$ cat src/rtl/bcd_pkg.sv
// bcd_pkg: shared FSM state encoding, BCD radix and digit-validity helper
// for the serial BCD subtractor.
package bcd_pkg;
  typedef enum logic [1:0] {IDLE, SUB, FIX, DONE} state_t;
  localparam logic [3:0] BCD_RADIX = 4'd10;
  function automatic logic digit_bad(input logic [3:0] x);
    return x >= BCD_RADIX;
  endfunction
endpackage

$ cat src/rtl/bcd_digit_sub.sv
// bcd_digit_sub: one-digit BCD subtract x-y-bi, yielding a digit 0..9 and
// a borrow-out.
module bcd_digit_sub
  import bcd_pkg::*;
(
  input  logic [3:0] x,
  input  logic [3:0] y,
  input  logic       bi,
  output logic [3:0] d,
  output logic       bo
);
  logic [4:0] w_t;
  always_comb begin
    w_t = {1'b0, x} - {1'b0, y} - {4'b0, bi};
    bo  = w_t[4];
    d   = bo ? w_t[3:0] + BCD_RADIX : w_t[3:0];
  end
endmodule

$ cat src/rtl/bcd_sub_serial.sv
// bcd_sub_serial: digit-serial BCD subtractor giving sign and magnitude of a-b-bin.
// Define BCD_DIGIT_CHECK_EN to flag operands containing digits above 9 via err.
module bcd_sub_serial
  import bcd_pkg::*;
#(
  parameter int NDIG = 4
) (
  input  logic              clk,
  input  logic              rst_n,
  input  logic              start,
  input  logic [4*NDIG-1:0] a,
  input  logic [4*NDIG-1:0] b,
  input  logic              bin,
  output logic              busy,
  output logic              done,
  output logic [4*NDIG-1:0] result,
  output logic              neg,
  output logic              err
);
  localparam int KW = NDIG > 1 ? $clog2(NDIG) : 1;
  state_t            r_state;
  logic [4*NDIG-1:0] r_a, r_b, r_result;
  logic [KW-1:0]     r_k;
  logic              r_borrow, r_busy, r_done, r_neg, r_err;
  logic [3:0]        w_x, w_y, w_d;
  logic              w_bo, w_bad, w_last;
`ifdef BCD_DIGIT_CHECK_EN
  always_comb begin
    w_bad = 1'b0;
    for (int i = 0; i < NDIG; i++)
      w_bad = w_bad | digit_bad(a[4*i +: 4]) | digit_bad(b[4*i +: 4]);
  end
`else
  assign w_bad = 1'b0;
`endif
  // FIX reuses the digit subtractor to form 0 - result, the ten's complement
  always_comb begin
    w_x    = r_state == FIX ? 4'd0 : r_a[4*r_k +: 4];
    w_y    = r_state == FIX ? r_result[4*r_k +: 4] : r_b[4*r_k +: 4];
    w_last = r_k == KW'(NDIG - 1);
  end
  bcd_digit_sub u_dig (
    .x (w_x),
    .y (w_y),
    .bi(r_borrow),
    .d (w_d),
    .bo(w_bo)
  );
  always_ff @(posedge clk or negedge rst_n) begin
    if (!rst_n) begin
      r_state  <= IDLE;
      r_a      <= '0;
      r_b      <= '0;
      r_result <= '0;
      r_k      <= '0;
      r_borrow <= 1'b0;
      r_busy   <= 1'b0;
      r_done   <= 1'b0;
      r_neg    <= 1'b0;
      r_err    <= 1'b0;
    end else begin
      case (r_state)
        IDLE: if (start) begin
          r_a      <= a;
          r_b      <= b;
          r_borrow <= bin;
          r_result <= '0;
          r_neg    <= 1'b0;
          r_err    <= w_bad;
          r_k      <= '0;
          r_busy   <= 1'b1;
          r_state  <= SUB;
        end
        SUB: if (r_err) begin
          r_state <= DONE;
          r_done  <= 1'b1;
        end else begin
          r_result[4*r_k +: 4] <= w_d;
          r_borrow             <= w_bo;
          r_k                  <= r_k + KW'(1);
          if (w_last && w_bo) begin
            r_neg    <= 1'b1;
            r_k      <= '0;
            r_borrow <= 1'b0;
            r_state  <= FIX;
          end else if (w_last) begin
            r_state <= DONE;
            r_done  <= 1'b1;
          end
        end
        FIX: begin
          r_result[4*r_k +: 4] <= w_d;
          r_borrow             <= w_bo;
          r_k                  <= r_k + KW'(1);
          if (w_last) begin
            r_state <= DONE;
            r_done  <= 1'b1;
          end
        end
        default: begin
          r_done  <= 1'b0;
          r_busy  <= 1'b0;
          r_state <= IDLE;
        end
      endcase
    end
  end
  assign busy   = r_busy;
  assign done   = r_done;
  assign result = r_result;
  assign neg    = r_neg;
  assign err    = r_err;
endmodule

$ cat config.mk
export PLATFORM = asap7
export DESIGN_NAME = bcd_sub_serial
export DESIGN_NICKNAME = d
export VERILOG_FILES = /design/src/rtl/bcd_pkg.sv /design/src/rtl/bcd_digit_sub.sv /design/src/rtl/bcd_sub_serial.sv
export SDC_FILE = /design/constraint.sdc
export NUM_CORES = 1
export LEC_CHECK = 0
export ABC_AREA = 1
export BUFFER_PORTS_ARGS = -buffer_cell BUFx2_ASAP7_75t_R
export CAP_MARGIN = 20
export CORE_MARGIN = 1.2
export CORE_UTILIZATION = 35
export CORNER = WC
export CTS_CLUSTER_DIAMETER = 40
export DETAILED_ROUTE_END_ITERATION = 8
export GPL_TIMING_DRIVEN = 0
export PLACE_DENSITY_LB_ADDON = 0.15
export SYNTH_ARGS = -nofsm -noshare
export SYNTH_HDL_FRONTEND = slang
export SYNTH_SLANG_ARGS = --single-unit
$ cat constraint.sdc
# times in ps, capacitances in fF
create_clock -name clk -period 2120 [get_ports clk]
set_input_delay 0 -clock clk [delete_from_list [all_inputs] [get_ports clk]]
set_output_delay 0 -clock clk [all_outputs]
set_load 5 [all_outputs]
=== Word level (Yosys, flattened, before mapping) ===
Cells that the tools add are included.

* RAM bits: 0
* Flip-flop bits (word level): 56
* Input port bits: 36
* Latch bits: 0
* Memories kept: 0
* Output and inout bits: 20
* Logic and storage cells: 61
* ROM bits: 0

* Div/mod/pow operators: 0
* Magnitude comparators: 0
* Reductions and logical operators: 10
* Bitwise operators: 2
* Multiplexer cells: 24
* Shift operators: 5
* Add/subtract/negate cells: 5
* Equal/unequal tests: 6
* $mul: 0

{| class="wikitable"
|+ Operator list
! kind !! number
|-
| 16-bit by 5-bit variable part select with 4-bit output || 3
|-
| 4-bit negator with 34-bit output || 1
|-
| 4-bit by 34-bit variable shift with 16-bit output (first input constant) || 1
|-
| 4-bit by 34-bit variable part select with 16-bit output || 1
|-
| 16-bit case mux with 2 select lines || 1
|-
| 16-bit bitwise mux || 1
|-
| 16-bit two-way mux || 1
|-
| 4-bit two-way mux || 3
|-
| 2-bit case mux with 3 select lines || 2
|-
| 2-bit two-way mux || 5
|-
| 2-bit AND reduction || 4
|-
| 1-bit two-way mux || 7
|-
| 2-bit != test (second input constant) || 3
|-
| 1-bit case mux with 3 select lines || 2
|-
| 4-bit by 4-bit subtractor with 5-bit output || 1
|-
| 5-bit by 1-bit subtractor with 5-bit output || 1
|-
| 4-bit adder (second input constant) || 1
|-
| 2-bit == test (second input constant) || 2
|-
| 1-bit case mux with 2 select lines || 2
|-
| 3-bit AND reduction || 1
|-
| 3-bit nonzero test || 1
|-
| 2-bit by 1-bit adder with 2-bit output (second input constant) || 1
|-
| 2-bit by 1-bit == test with 1-bit output (second input constant) || 1
|-
| 2-bit logical NOT || 1
|-
| other kinds (4) || 5
|}

=== Longest topological paths before layout ===
Gate-level depths: netlist of run 1.

* Depth after elaboration: 9
* Depth in mapped cells: 15
* Depth with buffers taken out: 15

=== By module ===
Synthesis of run 1 repeated with hierarchy kept, for this count alone.

* Cell total of the unflattened synthesis: 375
* Area, all modules: 50.432 µm²

{| class="wikitable"
|+ Modules (own cells, without submodules)
! module !! cells each !! sequential area each (µm²) !! area each (µm²) !! instances
|-
| bcd_sub_serial || 353 || 21.228 || 47.793 || 1
|-
| bcd_digit_sub || 22 || 0.000 || 2.639 || 1
|}

=== Worst setup path after synthesis of run 1 ===
Ideal clock, no wire load.

* Kind: register -> register
* Start point: reg r_k[0]
* End point: reg r_result[14] (netlist: result[14])
* Period minus slack after synthesis: 718.0 ps
* Path slack: 1,402.0 ps
* Arrival time: 679.5 ps
* Setup time: 38.5 ps
* Stages on the path, launching flop included: 16
* Data required time: 2,081.5 ps
* Path buffers: 0
* Path through: DFFASRHQNx1 -> INVx4 -> NAND2x1 -> INVx1 -> AO22x1 -> AOI221x1 -> AO21x1 -> FAx1 -> INVx1 -> FAx1 -> INVx1 -> MAJx2 -> OAI21x1 -> NAND2x1 -> XNOR2x1 -> OAI21x1

* Word-level cells in the longest chain between the ends: 9
* Elaborated cells between the ends (all ways): 14
* Those cells by class: 4 x add/sub; 5 x shift; 5 x mux

{| class="wikitable"
|+ Ends and longest elaborated chain
! item !! RTL line !! text
|-
| start, declared || bcd_sub_serial.sv:23 || <nowiki>logic [KW-1:0] r_k;</nowiki>
|-
| start signal, assigned || bcd_sub_serial.sv:80 || <nowiki>r_k <= r_k + KW'(1);</nowiki>
|-
| start signal, assigned || bcd_sub_serial.sv:94 || <nowiki>r_k <= r_k + KW'(1);</nowiki>
|-
| 16-bit by 5-bit variable part select with 4-bit output, on equally long branches || bcd_sub_serial.sv:38, bcd_sub_serial.sv:39 ||
|-
| 4-bit two-way mux, on equally long branches || bcd_sub_serial.sv:38, bcd_sub_serial.sv:39 ||
|-
| 4-bit by 4-bit subtractor with 5-bit output || bcd_digit_sub.sv:14 || <nowiki>w_t = {1'b0, x} - {1'b0, y} - {4'b0, bi};</nowiki>
|-
| 5-bit by 1-bit subtractor with 5-bit output || bcd_digit_sub.sv:14 ||
|-
| 4-bit adder || bcd_digit_sub.sv:16 || <nowiki>d = bo ? w_t[3:0] + BCD_RADIX : w_t[3:0];</nowiki>
|-
| 4-bit two-way mux || bcd_digit_sub.sv:16 ||
|-
| 4-bit by 34-bit variable part select with 16-bit output || bcd_sub_serial.sv:78, bcd_sub_serial.sv:92 ||
|-
| 16-bit bitwise mux (*) || bcd_sub_serial.sv:78, bcd_sub_serial.sv:92 ||
|-
| 16-bit case mux with 2 select lines (*) || bcd_sub_serial.sv:62 || <nowiki>case (r_state)</nowiki>
|-
| end signal, assigned by index || bcd_sub_serial.sv:78 || <nowiki>r_result[4*r_k +: 4] <= w_d;</nowiki>
|-
| end signal, assigned by index || bcd_sub_serial.sv:92 || <nowiki>r_result[4*r_k +: 4] <= w_d;</nowiki>
|-
| end, declared || bcd_sub_serial.sv:22 || <nowiki>logic [4*NDIG-1:0] r_a, r_b, r_result;</nowiki>
|}

Mark *: on every way between the ends. The rest lies on a longest branch, timed or not.
A chain may end at the register's enable or synchronous reset.

=== Worst setup path after layout of run 1 ===
* Start point: reg r_k[0]
* End point: reg r_result[2] (netlist: result[2])

Same word-level chain as after synthesis.

==> results of run 1 <==
==> layer usage <==
metal,track usage,up-vias,wire length [microns]
M7,0,-,0
M4,0.0232,31,66
M6,0,0,0
M1,-,1509,-
M3,0.136,122,518
M5,0.0169,0,30
M2,0.157,2096,451
==> tightest hold or removal path: stages <==
cell and delay [ps]:
BUFx2 19, BUFx2 23, BUFx2 23, BUFx3 21
BUFx2 65
==> cell usage in the layout, fill, tap and decap left out, types with 2 or more instances in the layout <==
cell         instances
AND2x2               4
AND3x1               3
AND4x1               3
AND5x1               2
AO21x1              41
AO22x1               2
AOI21x1             11
AOI221x1             2
BUFx12f              4
BUFx2              169
BUFx3                2
BUFx4                5
BUFx6f               2
DFFASRHQNx1         56
FAx1                 2
INVx1               48
INVx2                2
NAND2x1             27
NAND2x2              3
NAND3x1              6
NOR2x1              60
OA21x2               4
OAI21x1             25
OAI22x1             10
OR3x1                8
TIEHIx1             56
XOR2x2               2
==> registers in the layout (all words and copies together) (netlist names) <==
| signal | cells |
|---|---|
| r_state | 2 |
| r_b | 16 |
| done | 1 |
| r_k | 2 |
| r_borrow | 1 |
| r_a | 16 |
| busy | 1 |
| neg | 1 |
| result | 16 |
==> logic make-up after synthesis <==
family / after synthesis / synth area share
adders and majority gates: 3 / 0.0110
DFF: 56 / 0.434
buffers and inverters: 69 / 0.0883
and+or+nand+nor: 119 / 0.234
other: 2 / 0.00179
xor gates and xnor gates: 4 / 0.0134
AOI/OAI and AO/OA: 97 / 0.217
==> metrics by stage <==
stage          std cells  setup slack [ps]   util
2_1_floorplan        405              1402      -
3_3_place_gp         545              1329  0.422
3_5_place_dp         547              1332  0.426
4_1_cts              660              1324  0.488
5_1_grt              660              1291  0.488
6_report             660              1327  0.488
==> worst min path at each step <==
stage               endpoint  slack (ps)  depth (start not counted)
finish                r_b[8]           6                          5
detailed placement    r_b[8]          14                          1
floorplan               busy         -28                          0
global placement      r_a[1]          36                          2
CTS                   r_b[8]           9                          5
global route          r_b[8]           7                          5
==> final cells by class <==
| class | count | area [sq um] |
|---|---|---|
| inverters | 53 | 2.52 |
| repair buffers | 161 | 12.1 |
| plain buffers | 16 | 1.79 |
| tie cells | 57 | 2.49 |
| fillers | 761 | 69.9 |
| clock buffers | 8 | 0.831 |
| flip-flops and latches | 56 | 21.2 |
| multi-input cells | 223 | 23.2 |
| well taps | 86 | 2.51 |
==> key figures, run 1 <==
Yosys
  – Synthesized instance count: between 300 and 400
  – Most area-consuming cells after synthesis: DFFASRHQNx1, NOR2x1, AO21x1
  – Most frequent cell after synthesis: NOR2x1
  – Yosys reg bits: 56
  – Sequential area share after synthesis: 0.434
  – Synth cell types: 40
  – Post-synthesis async set-or-reset flop share: 1.00
  – YS warnings: 1
  – Synthesized cell area: 48.9 sq um
  – Primary FF master, synth: DFFASRHQNx1
  – Post-synth top cells: NOR2x1, DFFASRHQNx1, INVx1
  – Average cell area after synthesis: about 0.14 sq um
  – Top cell type by total area after synthesis: DFFASRHQNx1
  – Top cell type's share of synthesized area: 0.434

Drt
  – Vias: 3758
  – Wire per inst: approximately 1.6 microns
  – Post-DR vias/cell: 5.69
  – Iter 0 DRT Violations: 46
  – TritonRoute pass-1 iters: 4
  – DRT antenna net count: 0
  – Residual DRC count: 0
  – Drt total wl: 1070 microns

Timing
  – Tmin final: 793 ps
  – Slew Limit Fails: 0
  – Sum of negative setup slack: 0 ps
  – Hold WS: between 6 and 7 ps
  – Fmax: 1.26 GHz
  – Slew HR: 0.597
  – RSZ-0062 raised after global routing: false
  – Final clock skew: 7.22 ps
  – Setup violators final: 0
  – Hold Vio Cnt, Final: 0
  – Slew @ Worst Pin: 129 ps
  – Crit share post-route: 0.374

Worst setup path
  – CP Launch Type: register
  – Element type at the critical path end: register
  – CP Launch Point: r_k[0]
  – Reg2reg start: r_k[0]
  – WP data required: 2177 ps
  – WP buf/inv: 4
  – Family with the most delay on the worst path: compound AO/OA/AOI/OAI gates
  – CP max FO: 9
  – Capturing point of the worst reg2reg path: result[2]
  – R2R Setup Slk: around 1300 ps
  – Worst setup path end: result[2]
  – CP Cell Sequence: INVx4, NAND2x1, INVx1, AO22x1, AOI221x1, AO21x1, FAx1, INVx1, FAx1, INVx1, MAJx2, OAI21x1, NAND2x1, XNOR2x1, OAI21x1
  – Slowest cell on the critical path: DFFASRHQNx1
  – Cell mode on critical path: INVx1
  – Worst reg2reg path depth: 15
  – Critical Path AT: 851 ps
  – CP max stage delay: ~130 ps
  – Crit Path Category: reg2reg
  – Worst path depth: 15

Die
  – Starting Density: 0.358
  – Core box area: 137 sq um
  – Die Y: 14.2 microns
  – Die ar.: 202 sq um
  – Die width: ~14 microns
  – I/O pins: 56
  – Std-Cell Rows: 43

Clock tree
  – Num CTS Buffers: 5
  – Clock buffer depth: 2
  – CTS Sinks: 56
  – Setup bufs post-CTS: 0
  – Clock transition at path regs: 47 ps
  – Hold-fix buffers, CTS: approximately 110
  – CTS root buffer: BUFx4
  – H-tree levels: 2
  – Clock Latency Late Sink: 88 ps
  – Post-CTS Resized: 0
  – CTS tree: built

Flow run
  – Max-Cap Viols: 0

Layout
  – Finished Cell Area: ~67 sq um
  – NumNets Final: between 600 and 700
  – Area Overhead vs Synth: 36.6%
  – Ant diodes: 0
  – Share of cells above drive strength 1: 0.361

Placed design
  – I/O Buffers: 54
  – GPL Wtd Cong: 0.568
  – Post-DP Area: 58.3 sq um
  – DP HPWL: 800 microns

GRT
  – First-pass GRT wire length: ~1700 microns
  – Total grt overflow: 0
  – Vias in the first global route: 3702
  – Largest net degree at the start of global routing: 22
  – GRT Total Usage: 0.0683

Run status
  – Status: completed

Hold path
  – Worst hold path class: in2async
Power of run 1 is left out: the tool's default activity adds up to more than one toggle a clock period on the data nets, which glitch-free logic cannot reach.
==> run 2, diff against run 1 <==
clock period = 810 ps   (was 2120 ps; I/O delays follow)
==> key figures, run 2 (synthesized netlist as in run 1, its figures left out) <==
Worst setup path
  – CP Cell Sequence: BUFx6f, NAND2x2, INVx1, AO22x1, AOI221x1, AO21x1, FAx1, INVx1, FAx1, INVx1, MAJx2, OAI21x1, NAND2x1, XNOR2x1, OAI21x1
  – CP max stage delay: 121 ps
  – Cell mode on critical path: INVx1
  – WP data required: 867 ps
  – Crit Path Category: reg2reg
  – Slowest cell on the critical path: DFFASRHQNx1
  – Element type at the critical path end: register
  – R2R Setup Slk: roughly 35 ps
  – CP Launch Type: register
  – Critical Path AT: 832 ps
  – CP max FO: 10

Layout
  – Ant diodes: 0
  – Area Overhead vs Synth: 37.1%
  – NumNets Final: 614
  – Filler Cells Inserted: 758
  – Share of cells above drive strength 1: 0.366
  – Commonest non-fill, non-tap cell in the layout: BUFx2
  – Most frequent cells in the layout: BUFx2, NOR2x1, DFFASRHQNx1, TIEHIx1, INVx1

Clock tree
  – CTS Sinks: 56
  – CTS tree: built
  – Clock transition at path regs: about 46 ps
  – CTS root buffer: BUFx4
  – Clock Latency Late Sink: 89 ps
  – Clock buffer depth: 2
  – Num CTS Buffers: 5
  – H-tree levels: 2

Drt
  – Iter 0 DRT Violations: 46
  – Vias: 3752
  – Wire per inst: 1.61 microns
  – Post-DR vias/cell: 5.66
  – M2 wire length: 452 microns
  – DRT antenna net count: 0
  – Drt total wl: 1070 microns
  – Residual DRC count: 0
  – M3 WL: 517 microns
  – TritonRoute pass-1 iters: 4
  – M4 WL: 65 microns

Die
  – Core box area: 137 sq um
  – Die ar.: between 200 and 250 sq um
  – Die width: 14.2 microns
  – Std-Cell Rows: 43
  – Die Y: 14.2 microns
  – Starting Density: 0.358
  – I/O pins: 56

Timing
  – Hold Vio Cnt, Final: 0
  – Setup violators final: 0
  – RSZ-0062 raised after global routing: false
  – Fmax: 1.29 GHz
  – Crit share post-route: 0.957
  – Slew @ Worst Pin: 129 ps
  – Tmin final: 775 ps
  – Final clock skew: 7.04 ps
  – Slew Limit Fails: 0
  – Sum of negative setup slack: 0 ps
  – Slew HR: 0.597

Hold path
  – Worst hold path class: in2async

Run status
  – Status: completed

GRT
  – First-pass GRT wire length: approximately 1700 microns
  – Vias in the first global route: 3702
  – Largest net degree at the start of global routing: 22
  – GRT Total Usage: 0.0683
  – Total grt overflow: 0

Placed design
  – DP HPWL: ~800 microns
  – I/O Buffers: 54
  – GPL Wtd Cong: 0.568

Flow run
  – Max-Cap Viols: 0
run 2: cell count changes in the layout (fill, tap and decap cells not counted), sizes merged:
| cell | delta |
|---|---|
| BUF | +3 |
run 2: path summary, 6_finish.rpt:
| path | endpoint | cells past startpoint | start |
|---|---|---|---|
| max | result[2] | 15 | r_k[0] |
| min | r_b[8] | 5 | rst_n |
| max in group asynchronous | r_a[1] | 6 | rst_n |
| min reg2reg | result[5] | 1 | result[5] |
| max reg2reg | result[2] | 15 | r_k[0] |
| min in group clk | r_state[0] | 6 | start |
run 2: layout make-up:
class / count / area, sq um / area share
buffer: 16 / 1.79 / 0.0268
clock buffer: 8 / 0.831 / 0.0124
inverter: 53 / 2.54 / 0.0379
multi-input combinational: 223 / 23.2 / 0.347
sequential: 56 / 21.2 / 0.317
tap: 86 / 2.51 / 0.0374
tie: 57 / 2.49 / 0.0372
timing repair buffer: 164 / 12.3 / 0.184
run 2: stage by stage:
| step | cell area [sq um] | worst slack (ps) | instances | hold slack, ps | util |
|---|---|---|---|---|---|
| detailed placement | 58.3 | 21.8 | 547 | 13.8 | 0.426 |
| floorplan | 51.3 | 92.0 | 405 | -28.2 | - |
| global route | 67.0 | 1.72 | 663 | 7.10 | 0.490 |
| finish | 67.0 | 34.9 | 663 | 6.53 | 0.490 |
| CTS | 66.7 | 13.8 | 660 | 9.45 | 0.488 |
| global placement | 57.7 | 19.5 | 545 | 36.1 | 0.422 |
run 2: worst max-delay path, delay by kind of cell, from the launching register on:
family / cells / cell delay, ps
xor gates and xnor gates: 1 / 54
buffers and inverters: 4 / 164
DFF: 1 / 121
and+or+nand+nor: 2 / 59
adders and majority gates: 3 / 149
AOI/OAI and AO/OA: 5 / 193
run 2: what timing repair did:
item                                   4_1_cts  5_1_grt
setup buffers                                0        3
hold buffers                               105        0
gates resized for setup                      0        1
endpoints found under the hold margin       91        0
setup endpoints to repair                    0        8
run 2: layer usage:
layer / part of all wire / global-route usage / up-vias
M2: 0.42 / 0.157 / 2087
M5: 0.028 / 0.0169 / 0
M4: 0.061 / 0.0232 / 32
M6: 0 / 0 / 0
M3: 0.48 / 0.136 / 118
M1: - / - / 1515
M7: 0 / 0 / -
Power of run 2 is left out for the same reason.
